**src/rtl/cache_dp_arbiter_pkg.sv**
```systemverilog
// Shared types and constants for the cache dual-port arbiter: the registered
// read-response record and the miss-counter width.
package cache_dp_arbiter_pkg;

  localparam int MISS_CNT_WIDTH = 16;
  // Response data field width; the top's DATA_WIDTH defaults to this.
  localparam int RESP_DATA_W    = 16;

  typedef struct packed {
    logic                   valid;
    logic                   hit;
    logic [RESP_DATA_W-1:0] data;
  } rd_resp_t;

  function automatic logic [MISS_CNT_WIDTH-1:0] sat_inc(
    input logic [MISS_CNT_WIDTH-1:0] v
  );
    return (&v) ? v : v + 1'b1;
  endfunction

endpackage

```
**src/rtl/cache_dp_arbiter_rr.sv**
```systemverilog
// Round-robin arbiter: one-hot grant searched from an internal pointer that
// moves past the winner whenever a grant is taken.
module rr_arbiter #(
  parameter  int N  = 2,
  localparam int PW = (N > 1) ? $clog2(N) : 1
) (
  input  logic          clk,
  input  logic          reset_n,
  input  logic [N-1:0]  i_req,
  input  logic          i_upd,
  output logic [N-1:0]  o_gnt,
  output logic [PW-1:0] o_idx
);

  logic [PW-1:0] r_ptr;
  logic [PW-1:0] w_cand [N];

  always_comb begin
    for (int k = 0; k < N; k++) begin
      w_cand[k] = PW'((int'(r_ptr) + k) % N);
    end
  end

  // Walk from the far end so the candidate closest to r_ptr wins.
  always_comb begin
    o_gnt = '0;
    o_idx = '0;
    for (int k = N-1; k >= 0; k--) begin
      if (i_req[w_cand[k]]) begin
        o_gnt            = '0;
        o_gnt[w_cand[k]] = 1'b1;
        o_idx            = w_cand[k];
      end
    end
  end

  always_ff @(posedge clk or negedge reset_n) begin
    if (!reset_n) begin
      r_ptr <= '0;
    end else if (i_upd && |i_req) begin
      r_ptr <= (int'(o_idx) == N-1) ? '0 : o_idx + 1'b1;
    end
  end

endmodule

```
**src/rtl/cache_dp_arbiter.sv**
```systemverilog
// Arbitrates several writers onto cache port A and several readers onto port B,
// registers the read result with write-to-read forwarding and counts misses.
module cache_dp_arbiter
  import cache_dp_arbiter_pkg::*;
#(
  parameter int IDX_BITS   = 2,
  parameter int DATA_WIDTH = RESP_DATA_W,
  parameter int ADDR_WIDTH = 8,
  parameter int NUM_WR     = 2,
  parameter int NUM_RD     = 2
) (
  input  logic                                 clk,
  input  logic                                 reset_n,
  input  logic [NUM_WR-1:0]                    wr_valid_i,
  input  logic [NUM_WR-1:0][ADDR_WIDTH-1:0]    wr_addr_i,
  input  logic [NUM_WR-1:0][DATA_WIDTH-1:0]    wr_data_i,
  output logic [NUM_WR-1:0]                    wr_ready_o,
  input  logic [NUM_RD-1:0]                    rd_valid_i,
  input  logic [NUM_RD-1:0][ADDR_WIDTH-1:0]    rd_addr_i,
  output logic [NUM_RD-1:0]                    rd_ready_o,
  output logic [NUM_RD-1:0]                    rd_resp_valid_o,
  output logic [NUM_RD-1:0]                    rd_resp_hit_o,
  output logic [NUM_RD-1:0][DATA_WIDTH-1:0]    rd_resp_data_o,
  output logic [ADDR_WIDTH-1:0]                cache_addra_o,
  output logic [DATA_WIDTH-1:0]                cache_wdata_o,
  output logic                                 cache_cea_o,
  output logic                                 cache_we_o,
  output logic [ADDR_WIDTH-1:0]                cache_addrb_o,
  output logic                                 cache_ceb_o,
  input  logic [DATA_WIDTH-1:0]                cache_rdatab_i,
  input  logic                                 cache_rhitb_i,
  output logic [MISS_CNT_WIDTH-1:0]            miss_count_o
);

  localparam int WPW   = (NUM_WR > 1) ? $clog2(NUM_WR) : 1;
  localparam int RPW   = (NUM_RD > 1) ? $clog2(NUM_RD) : 1;
  localparam int TAG_W = ADDR_WIDTH - IDX_BITS;

  logic [NUM_WR-1:0]     w_wr_gnt;
  logic [WPW-1:0]        w_wr_idx;
  logic                  w_wr_any;
  logic [ADDR_WIDTH-1:0] w_wr_addr;
  logic [DATA_WIDTH-1:0] w_wr_data;

  logic [NUM_RD-1:0]     w_rd_gnt;
  logic [RPW-1:0]        w_rd_idx;
  logic                  w_rd_any;
  logic [ADDR_WIDTH-1:0] w_rd_addr;

  logic                  w_same_idx;
  logic                  w_same_tag;
  logic                  w_fwd;
  logic                  w_hit;
  logic [DATA_WIDTH-1:0] w_data;

  rd_resp_t                  r_resp;
  logic [NUM_RD-1:0]         r_resp_lane;
  logic [MISS_CNT_WIDTH-1:0] r_miss_cnt;

  // Every grant is a completed transfer, so pointers always advance on grant.
  rr_arbiter #(.N(NUM_WR)) u_wr_arb (
    .clk     (clk),
    .reset_n (reset_n),
    .i_req   (wr_valid_i),
    .i_upd   (1'b1),
    .o_gnt   (w_wr_gnt),
    .o_idx   (w_wr_idx)
  );

  rr_arbiter #(.N(NUM_RD)) u_rd_arb (
    .clk     (clk),
    .reset_n (reset_n),
    .i_req   (rd_valid_i),
    .i_upd   (1'b1),
    .o_gnt   (w_rd_gnt),
    .o_idx   (w_rd_idx)
  );

  assign w_wr_any  = |w_wr_gnt;
  assign w_wr_addr = wr_addr_i[w_wr_idx];
  assign w_wr_data = wr_data_i[w_wr_idx];
  assign w_rd_any  = |w_rd_gnt;
  assign w_rd_addr = rd_addr_i[w_rd_idx];

  assign wr_ready_o    = w_wr_gnt & {NUM_WR{reset_n}};
  assign cache_cea_o   = w_wr_any & reset_n;
  assign cache_we_o    = w_wr_any & reset_n;
  assign cache_addra_o = w_wr_any ? w_wr_addr : '0;
  assign cache_wdata_o = w_wr_any ? w_wr_data : '0;

  assign rd_ready_o    = w_rd_gnt & {NUM_RD{reset_n}};
  assign cache_ceb_o   = w_rd_any & reset_n;
  assign cache_addrb_o = w_rd_any ? w_rd_addr : '0;

  // Only a full-address match forwards; same index with another tag is left
  // to the cache, whose array still holds the old line this cycle.
  assign w_same_idx = w_wr_addr[IDX_BITS-1:0] == w_rd_addr[IDX_BITS-1:0];
  assign w_same_tag = w_wr_addr[ADDR_WIDTH-1 -: TAG_W] == w_rd_addr[ADDR_WIDTH-1 -: TAG_W];
  assign w_fwd      = w_wr_any & w_rd_any & w_same_idx & w_same_tag;
  assign w_hit      = w_fwd | cache_rhitb_i;
  assign w_data     = w_fwd ? w_wr_data : (cache_rhitb_i ? cache_rdatab_i : '0);

  always_ff @(posedge clk or negedge reset_n) begin
    if (!reset_n) begin
      r_resp      <= '0;
      r_resp_lane <= '0;
      r_miss_cnt  <= '0;
    end else begin
      r_resp.valid <= w_rd_any;
      r_resp.hit   <= w_rd_any & w_hit;
      r_resp.data  <= (w_rd_any && w_hit) ? RESP_DATA_W'(w_data) : '0;
      r_resp_lane  <= w_rd_gnt;
      if (w_rd_any && !w_hit) begin
        r_miss_cnt <= sat_inc(r_miss_cnt);
      end
    end
  end

  for (genvar j = 0; j < NUM_RD; j++) begin : g_rd_resp
    assign rd_resp_valid_o[j] = r_resp.valid & r_resp_lane[j];
    assign rd_resp_hit_o[j]   = r_resp.valid & r_resp_lane[j] & r_resp.hit;
    assign rd_resp_data_o[j]  = rd_resp_hit_o[j] ? DATA_WIDTH'(r_resp.data) : '0;
  end

  assign miss_count_o = r_miss_cnt;

endmodule

```
**config.mk**
```make
export PLATFORM = asap7
export DESIGN_NAME = cache_dp_arbiter
export DESIGN_NICKNAME = d
export VERILOG_FILES = /design/src/rtl/cache_dp_arbiter_pkg.sv /design/src/rtl/cache_dp_arbiter_rr.sv /design/src/rtl/cache_dp_arbiter.sv
export SDC_FILE = /design/constraint.sdc
export NUM_CORES = 1
export LEC_CHECK = 0
export BUFFER_PORTS_ARGS = -buffer_cell BUFx4_ASAP7_75t_R
export CELL_PAD_IN_SITES_DETAIL_PLACEMENT = 1
export CELL_PAD_IN_SITES_GLOBAL_PLACEMENT = 1
export CORE_MARGIN = 1.2
export CORE_UTILIZATION = 36
export CORNER = BC
export DETAILED_ROUTE_END_ITERATION = 10
export GPL_TIMING_DRIVEN = 0
export PLACE_DENSITY_LB_ADDON = 0.15
export SLEW_MARGIN = 20
export SYNTH_ARGS = -nofsm -noshare
export SYNTH_HDL_FRONTEND = slang
export SYNTH_SLANG_ARGS = --single-unit
export TNS_END_PERCENT = 100
```
**constraint.sdc**
```tcl
# times in ps, capacitances in fF
create_clock -name clk -period 280 [get_ports clk]
set_input_delay 42 -clock clk [delete_from_list [all_inputs] [get_ports clk]]
set_output_delay 42 -clock clk [all_outputs]
set_load 0.5 [all_outputs]
```
# Word level (Yosys, flattened, before mapping)
# Cells that the tools add are included.
# Widths: inputs -> output; s select.
dict set report totals {
  register_bits 38
  word_cells 91
  inputBits 87
  out_inout_bits 91
}
dict set report classes {
  add_sub_neg 5
  magnitude_cmp 10
  muxes 40
  n_reduce_logical 13
  bitwise 14
  eq_ne 2
}
# op n
set op_table {}
lappend op_table {{$mux 16} 8}
lappend op_table {{$mux 8} 6}
lappend op_table {{$mux 1} 18}
lappend op_table {{$add 16x1->16 const B} 1}
lappend op_table {{$reduce_and 16->1} 1}
lappend op_table {{$lt 1x2->1 const B} 6}
lappend op_table {{$and 1x1->1} 10}
lappend op_table {{$mux 2} 4}
lappend op_table {{$reduce_or 2->1} 4}
lappend op_table {{$eq 6x6->1} 1}
lappend op_table {{$logic_and 1x1->1} 6}
lappend op_table {{$add 1x1->1 const B} 4}
lappend op_table {{$and 2x2->2} 2}
lappend op_table {{$demux 1 s1} 4}
lappend op_table {{$ge 1x1->1 const B} 4}
lappend op_table {{$eq 2x2->1} 1}
lappend op_table {{$reduce_and 2->1} 1}
lappend op_table {{$logic_not 1->1} 1}
lappend op_table {{$not 1->1} 1}
lappend op_table {{$or 1x1->1} 1}

# Logic depth before layout (Yosys ltp)
# Gate-level depths: netlist (run 1).
dict set report logic_depth {
  ltp_word 15
  ltp_mapped 9
  ltp_nobuf 7
}

# Cells and area by module
# Synthesis (run 1) repeated with hierarchy kept, for this count alone.
dict set report hier_totals {
  hier_cells 349
  area_unflattened_um2 43.201
}
# module cells_per_inst n_inst area_each_um2
set modules_own_cells {}
lappend modules_own_cells {cache_dp_arbiter 331 1 41.101}
lappend modules_own_cells {rr_arbiter 9 2 1.050}

# Worst setup path after synthesis (run 1)
# OpenSTA, ideal clock, no wires.
dict set report synth_path {
  path_kind {reg-to-reg}
  startpoint {reg u_rd_arb.r_ptr}
  endpoint {reg r_miss_cnt[14] (netlist: miss_count_o[14])}
  path_buffers 2
  slack_ps 30.3
  required_ps 265.4
  path_stages_with_launch 10
  t_arrival_ps 235.1
  path_cell_list {DFFASRHQNx1 -> NAND2x2 -> BUFx6f -> AND3x1 -> AO21x1 -> XNOR2x2 -> OR5x2 -> NOR2x2 -> BUFx3 -> OA22x2}
}
dict set report synth_between {
  elab_chain_cells 15
  word_cells_on_any_way 31
  classes_between {1 x add/sub; 4 x order compare; 2 x eq/ne; 14 x mux; 4 x bitwise; 6 x reduce/logical}
}
# element line_no
set synth_lines {}
lappend synth_lines {{start: declaration} cache_dp_arbiter_rr.sv:15} ;# logic [PW-1:0] r_ptr;
lappend synth_lines {{start signal: assignment} cache_dp_arbiter_rr.sv:41} ;# r_ptr <= (int'(o_idx) == N-1) ? '0 : o_idx + 1'b1;
lappend synth_lines {{$add 1x1->1} cache_dp_arbiter_rr.sv:20} ;# w_cand[k] = PW'((int'(r_ptr) + k) % N);
lappend synth_lines {{$lt 1x2->1 (implied by the code) / $ge 1x1->1 (equally long branches)} cache_dp_arbiter_rr.sv:31} ;# o_gnt[w_cand[k]] = 1'b1;
lappend synth_lines {{$logic_and 1x1->1 (implied by the code)} cache_dp_arbiter_rr.sv:31}
lappend synth_lines {{$mux 1 (implied by the code)} cache_dp_arbiter_rr.sv:31}
lappend synth_lines {{$demux 1 s1} cache_dp_arbiter_rr.sv:31}
lappend synth_lines {{$mux 2 (2 in series)} cache_dp_arbiter_rr.sv:29} ;# if (i_req[w_cand[k]]) begin
lappend synth_lines {{$reduce_or 2->1} cache_dp_arbiter.sv:82} ;# assign w_rd_any = |w_rd_gnt;
lappend synth_lines {{$and 1x1->1 (3 in series)} cache_dp_arbiter.sv:99} ;# assign w_fwd = w_wr_any & w_rd_any & w_same_idx & w_same_tag;
lappend synth_lines {{$or 1x1->1} cache_dp_arbiter.sv:100} ;# assign w_hit = w_fwd | cache_rhitb_i;
lappend synth_lines {{$logic_not 1->1} cache_dp_arbiter.sv:113} ;# if (w_rd_any && !w_hit) begin
lappend synth_lines {{$logic_and 1x1->1 *} cache_dp_arbiter.sv:113}
lappend synth_lines {{$reduce_and 2->1 (no line) *} n/a}
lappend synth_lines {{end signal: assignment} cache_dp_arbiter.sv:114} ;# r_miss_cnt <= sat_inc(r_miss_cnt);
lappend synth_lines {{end: declaration} cache_dp_arbiter.sv:58} ;# logic [MISS_CNT_WIDTH-1:0] r_miss_cnt;
# Every way passes the cells marked *; elsewhere a longest branch is shown, timed or not. The select of a mux whose other input is x is not followed.
# A chain may end at the register's enable or synchronous reset.

# Worst setup path in the final report (run 1)
dict set report layout_path {
  startpoint {reg u_wr_arb.r_ptr}
  endpoint {reg r_resp[13] (netlist bit)}
}
dict set report layout_between {
  elab_chain_cells 14
  word_cells_on_any_way 33
  classes_between {1 x add/sub; 4 x order compare; 2 x eq/ne; 18 x mux; 4 x bitwise; 4 x reduce/logical}
}
# element line_no
set layout_lines {}
lappend layout_lines {{start: declaration} cache_dp_arbiter_rr.sv:15}
lappend layout_lines {{start signal: assignment} cache_dp_arbiter_rr.sv:41}
lappend layout_lines {{$add 1x1->1} cache_dp_arbiter_rr.sv:20}
lappend layout_lines {{$lt 1x2->1 (implied by the code) / $ge 1x1->1 (equally long branches)} cache_dp_arbiter_rr.sv:31}
lappend layout_lines {{$logic_and 1x1->1 (implied by the code)} cache_dp_arbiter_rr.sv:31}
lappend layout_lines {{$mux 1 (implied by the code)} cache_dp_arbiter_rr.sv:31}
lappend layout_lines {{$demux 1 s1} cache_dp_arbiter_rr.sv:31}
lappend layout_lines {{$mux 2 (2 in series)} cache_dp_arbiter_rr.sv:29}
lappend layout_lines {{$reduce_or 2->1} cache_dp_arbiter.sv:79} ;# assign w_wr_any = |w_wr_gnt;
lappend layout_lines {{$and 1x1->1 (3 in series)} cache_dp_arbiter.sv:99}
lappend layout_lines {{$or 1x1->1} cache_dp_arbiter.sv:100}
lappend layout_lines {{$logic_and 1x1->1} cache_dp_arbiter.sv:111} ;# r_resp.data <= (w_rd_any && w_hit) ? RESP_DATA_W'(w_data) : '0;
lappend layout_lines {{$mux 16 *} cache_dp_arbiter.sv:111}
lappend layout_lines {{end: declaration} cache_dp_arbiter.sv:56} ;# rd_resp_t r_resp;
# Marked as above.

==> results_dict.tcl, run 1 <==
set metrics [dict create \
    areaGrowthSynthToFinish_pct 50.0 \
    ys_seq_area_frac 0.310 \
    synth_ff_type "DFFASRHQNx1" \
    use_m3 0.168 \
    finalSetupViolCount 0 \
    cts_buffer_depth 2 \
    fin_setup_tns_ps 0 \
    crit_path_top_delay_cell "DFFASRHQNx1" \
    yosysTopAreaCell "DFFASRHQNx1" \
    cts_tree "done" \
    skew_ps 2.56 \
    grt_overflow_total 0 \
    start_util 0.372 \
    dp_cells 680 \
    antenna_cells 0 \
    maxCapViolCount 0 \
    htree_levels 2 \
    numCtsBuffers 5 \
    final_nets 693 \
    crit_top_cell "AO21x1" \
    grt_pass1_wl_um 2210 \
    leakage_nw 43.0 \
    final_core_util 0.557 \
    whs_ps 9.48 \
    r2r_cells 9 \
    cts-root-buf "BUFx4" \
    cp-start-kind "flip-flop" \
    syn_avg_cell_area_um2 0.121 \
    drive_gt1_frac 0.511 \
    vias_per_cell 6.16 \
    grt_pass1_vias 4337 \
    rows 41 \
    async_flop_share 1.00 \
    post-route-drc-count 0 \
    ios 178 \
    vias 4247 \
    final_cells 689 \
    post-route-period-util 0.977 \
    rsz0062_at_grt "no" \
    synth_area_um2 46.4 \
    multi_input_area_um2 28.2 \
    crit_fanout 10 \
    yosys_warnings 1 \
    cts.sinks 38 \
    syn_inst 384 \
    die_area_um2 189 \
    ant_nets 0 \
    core_um2 125 \
    wire_per_inst_um 2.05 \
    vdd_drop_max_mv 8.81 \
    cp_data_arrival_time_ps 302 \
    grtUsagem4 0.0612 \
    grt_busiest_layer "M2" \
    cp.required_ps 308 \
    path_cells "NAND2x2 -> BUFx3 -> AO21x1 -> OA211x2 -> OR3x1 -> OR5x2 -> NOR2x2 -> BUFx4f -> AO21x1" \
    slew_violations 0 \
    worst-slew-pin-transition_ps 88.6 \
    place.gp.congestion 0.566 \
    ys_seq_elements 38 \
    period_minus_slack_ps 273 \
    hold_violations 0 \
    dr.pass1.iters 4 \
    max_slew_margin 0.723 \
    yosys-top-cells-area "DFFASRHQNx1, AND3x1, AND2x2, AO21x1, NOR2x1" \
    ys_types 32 \
    synth_top_area_frac 0.310 \
    wirelength_um 1410 \
    drt-initial-drc-count 49 \
    grt_util_m2 0.178 \
    fmax_mhz 3660 \
    track_usage 0.0894 \
    hold_buffers 0 \
    grt_max_degree 45 \
    outcome "completed" \
    nFillCells 982 \
    die_h_um 13.8 \
    crit_type "reg2reg" \
    clk_pin_slew_ps 17 \
    slowest_delay_ps 52 \
    clk_latency_ps 42 \
    die-width_um 13.8 \
    regArea_um2 14.4 \
    endpoint_kind "flip-flop" \
    dp_hpwl_um 1220 \
    hp-class "in2async" \
    power_density_nw_per_um2 12600 \
    portBuffers 177 \
]
## synth_stat cells, types with 4 or more instances
cell type	number
NOR2x1	41
AO21x1	43
DFFASRHQNx1	38
INVx1	30
AND2x2	44
XNOR2x1	16
OR4x1	4
NAND2x1	4
OA211x2	9
OR3x1	13
BUFx2	21
OA21x2	28
AND3x1	53
AOI21x1	10
BUFx3	7
## path summary, 6_finish.rpt
kind                                          endpoint                   startpoint  slack (ps)
min reg2reg                miss_count_o[7]$_DFFE_PN0P_  miss_count_o[7]$_DFFE_PN0P_          41
max                               r_resp[13]$_DFF_PN0_   u_wr_arb.r_ptr$_DFFE_PN0P_           7
min in group clk              r_resp_lane[0]$_DFF_PN0_                rd_valid_i[0]          21
max reg2reg                       r_resp[13]$_DFF_PN0_   u_wr_arb.r_ptr$_DFFE_PN0P_           7
max in group asynchronous          r_resp[5]$_DFF_PN0_                      reset_n         245
min                        miss_count_o[9]$_DFFE_PN0P_                      reset_n           9
## routing by layer
metal	up-vias	wire length, um
M1	1661	-
M2	2201	508
M3	287	627
M4	96	200
M5	2	78
M6	0	0
M7	-	0
## layout make-up
type                            count  share of cell area
Multi-Input combinational cell    284               0.405
Tie cell                           38              0.0239
Timing Repair Buffer              179               0.262
Clock buffer                        7              0.0132
Inverter                           31              0.0197
Clock inverter                      1             0.00126
Buffer                             29              0.0343
Sequential cell                    38               0.207
Tap cell                           82              0.0343
## critical path, delay by kind of cell (launching register included)
kind | cells | cell delay [ps]
compound gates | 3 | 67
buf+inv | 2 | 40
flops | 1 | 52
simple gates | 4 | 95
## where the power goes
part | leakage (nW) | internal [mW] | total [mW] | switching, mW
clock network | 0.826 | 0.0849 | 0.155 | 0.0704
logic | 37.8 | 0.269 | 0.426 | 0.157
registers | 4.36 | 0.232 | 0.295 | 0.0631
total | 43.0 | 0.585 | 0.876 | 0.290
## layout by cell type (no fill, tap or decap), types with 2 or more instances in the layout
master | netlist | layout
BUFx2 | 21 | 20
AOI21x1 | 10 | 10
AND3x1 | 53 | 53
OR4x1 | 4 | 4
OR2x2 | 2 | 2
OAI21x1 | 2 | 2
BUFx3 | 7 | 8
TIEHIx1 | 1 | 38
NOR2x1 | 41 | 41
AND2x2 | 44 | 44
BUFx4 | 0 | 182
BUFx6f | 2 | 2
XNOR2x2 | 2 | 2
DFFASRHQNx1 | 38 | 38
OA21x2 | 28 | 28
OR3x1 | 13 | 13
AO21x1 | 43 | 43
NAND2x2 | 2 | 2
OA211x2 | 9 | 9
XOR2x2 | 2 | 2
NAND2x1 | 4 | 4
XNOR2x1 | 16 | 16
INVx1 | 30 | 30
## metrics by stage
stage / power [mW] / cell area, um^2 / worst slack, ps
6_report: 0.876 / 69.6 / 6.51
5_1_grt: 0.910 / 69.6 / 0.158
4_1_cts: 0.883 / 69.6 / 0.699
3_5_place_dp: 0.728 / 68.5 / 1.26
3_3_place_gp: 0.722 / 68.5 / 0.939
2_1_floorplan: 0.537 / 48.0 / 30.3
## flip-flops by register name, indices dropped and copies added, names as in the netlist
| signal | cells |
|---|---|
| miss_count_o | 16 |
| r_resp_lane | 2 |
| u_rd_arb.r_ptr | 1 |
| r_resp | 18 |
| u_wr_arb.r_ptr | 1 |
## cells by family after synthesis
family                 after synthesis  synth area share
AND/OR/NAND/NOR                    168             0.325
buffers and inverters               61            0.0820
XOR/XNOR                            20            0.0741
AO/OA/AOI/OAI                       96             0.208
flip-flops                          38             0.310
other                                1          0.000942
## timing repair
item,in CTS,in global routing
endpoints found under the setup margin,5,10
pin swaps,1,1
gates resized for setup,0,1
setup buffers,1,1
Note: power is estimated with default switching activity, not from simulation.
==> inputs of run 2 (changes only) <==
--- a/config.mk
+++ b/config.mk
@@ -14,6 +14,7 @@
 export DETAILED_ROUTE_END_ITERATION = 10
 export GPL_TIMING_DRIVEN = 0
 export PLACE_DENSITY_LB_ADDON = 0.15
+export REMOVE_ABC_BUFFERS = 1
 export SLEW_MARGIN = 20
 export SYNTH_ARGS = -nofsm -noshare
 export SYNTH_HDL_FRONTEND = slang
==> run 2 against run 1 <==
Net effect:
- non-clock buffer count is 17 lower
- wire length is 11% higher
- register-to-register slack hardly changed
- design area is 0.75% lower
- sequential share of layout area is 0.16 points higher
- fmax is 0.27% lower
- combinational power hardly changed
- clock-buffer cell count stayed put
- worst setup slack worse by 0.75 ps
==> results_dict.tcl, run 2 (synthesized netlist as in run 1, its figures left out) <==
set metrics [dict create \
    total_power_uw 884 \
    die_h_um 13.8 \
    multi_input_area_um2 28.7 \
    final_core_util 0.553 \
    rsz0062_at_grt "no" \
    ant_nets 0 \
    power_density_nw_per_um2 12800 \
    dp_cells 650 \
    endpoint_kind "flip-flop" \
    areaGrowthSynthToFinish_pct 48.9 \
    dr.pass1.iters 4 \
    rows 41 \
    hp-class "in2async" \
    skew_ps 2.47 \
    finalSetupViolCount 0 \
    core_um2 125 \
    wirelength_um 1580 \
    cp-start-kind "flip-flop" \
    leakage_nw 42.8 \
    cts.sinks 38 \
    largest_register_ffs 18 \
    whs_ps 3.10 \
    max_slew_margin 0.535 \
    wire_per_inst_um 2.33 \
    layout_common_cells "BUFx4, AND3x1, AND2x2, AO21x1, NOR2x1" \
    numCtsBuffers 5 \
    hold_violations 0 \
    grt_max_degree 45 \
    worst-slew-pin-transition_ps 149 \
    final_nets 680 \
    final_cells 676 \
    ios 178 \
    cp_data_arrival_time_ps 304 \
    largest_register "r_resp" \
    antenna_cells 0 \
    clk_latency_ps 43 \
    vias_per_cell 6.57 \
    outcome "completed" \
    period_minus_slack_ps 274 \
    portBuffers 177 \
    post-route-drc-count 0 \
    die-width_um 13.8 \
    clk_pin_slew_ps 19 \
    die_area_um2 189 \
    post-route-period-util 0.979 \
    regArea_um2 14.4 \
    track_usage 0.0987 \
    slew_violations 0 \
    grt_pass1_vias 4385 \
    htree_levels 2 \
    nFillCells 971 \
    fmax_mhz 3650 \
    hold_buffers 0 \
    dp_hpwl_um 1120 \
    vias 4442 \
    cts-root-buf "BUFx4" \
    grt_pass1_wl_um 2360 \
    maxCapViolCount 0 \
    cp.required_ps 310 \
    crit_fanout 6 \
    post_dp_cell_area_um2 66.1 \
    drt-initial-drc-count 91 \
    vdd_drop_max_mv 6.53 \
    crit_type "reg2reg" \
    cts_buffer_depth 2 \
    layout_commonest_cell "BUFx4" \
    place.gp.congestion 0.540 \
    drive_gt1_frac 0.502 \
    start_util 0.372 \
    final_area_um2 69.1 \
    grt_overflow_total 0 \
    cts_tree "done" \
]
-- run 2: changes by cell type in the layout (fill, tap and decap cells not counted), sizes merged --
cell,delta
OR5,+1
BUF,-17
OR3,+1
AO21,+1
NAND2,+1
-- run 2: worst max-delay path, stage by stage (launching register included) --
cell and delay (ps):
DFFASRHQNx1 55, NAND2x2 15, AO21x1 24, OA211x2 30
OR3x1 25, OR5x2 45, BUFx6f 16, NOR2x2 15
BUFx6f 18, AO21x1 14
-- run 2: path summary, 6_finish.rpt --
path / startpoint / to / slack, ps / cells after the start
max: u_wr_arb.r_ptr$_DFFE_PN0P_ / r_resp[0]$_DFF_PN0_ / 6 / 9
max reg2reg: u_wr_arb.r_ptr$_DFFE_PN0P_ / r_resp[0]$_DFF_PN0_ / 6 / 9
max in group asynchronous: reset_n / u_rd_arb.r_ptr$_DFFE_PN0P_ / 243 / 1
min reg2reg: miss_count_o[4]$_DFFE_PN0P_ / miss_count_o[4]$_DFFE_PN0P_ / 42 / 1
min: reset_n / r_resp[10]$_DFF_PN0_ / 3 / 1
min in group clk: rd_valid_i[0] / r_resp_lane[0]$_DFF_PN0_ / 20 / 2
-- run 2: power breakdown --
group	leakage (nW)	internal, mW	total [mW]	switching [mW]
combinational	37.7	0.268	0.429	0.161
sequential	4.36	0.232	0.295	0.0638
clock	0.826	0.0850	0.160	0.0751
total	42.8	0.584	0.884	0.300
-- run 2: area by class of cell --
cell class              instances  share of cell area
well taps                      82              0.0346
repair buffers                191               0.283
clock inverters                 1             0.00127
clock buffers                   7              0.0133
tie cells                      38              0.0241
inverters                      31              0.0200
multi-input cells             288               0.415
flip-flops and latches         38               0.208
-- run 2: stage by stage --
stage | setup TNS, ps | setup WS (ps)
final | 0 | 5.77
after CTS | 0 | 3.51
after floorplan | -497 | -29.7
after global placement | -3118 | -113
after global routing | 0 | 0.393
after detailed placement | -3170 | -117
-- run 2: what timing repair did --
| action | 4_1_cts | 5_1_grt |
|---|---|---|
| setup endpoints to repair | 40 | 23 |
| setup buffers | 11 | 3 |
| pin swaps | 4 | 5 |
| endpoints found under the hold margin | 0 | 0 |
| gates cloned | 3 | 2 |
| gates resized for setup | 4 | 6 |
-- run 2: per-layer routing --
layer  wire length (um)  up-vias  share of wire  track usage
M7                    0        -              0            0
M6                    0        0              0            0
M5                  115        2          0.073       0.0466
M4                  191      117           0.12       0.0511
M3                  710      335           0.45        0.189
M2                  559     2345           0.35        0.201
M1                    -     1643              -            -
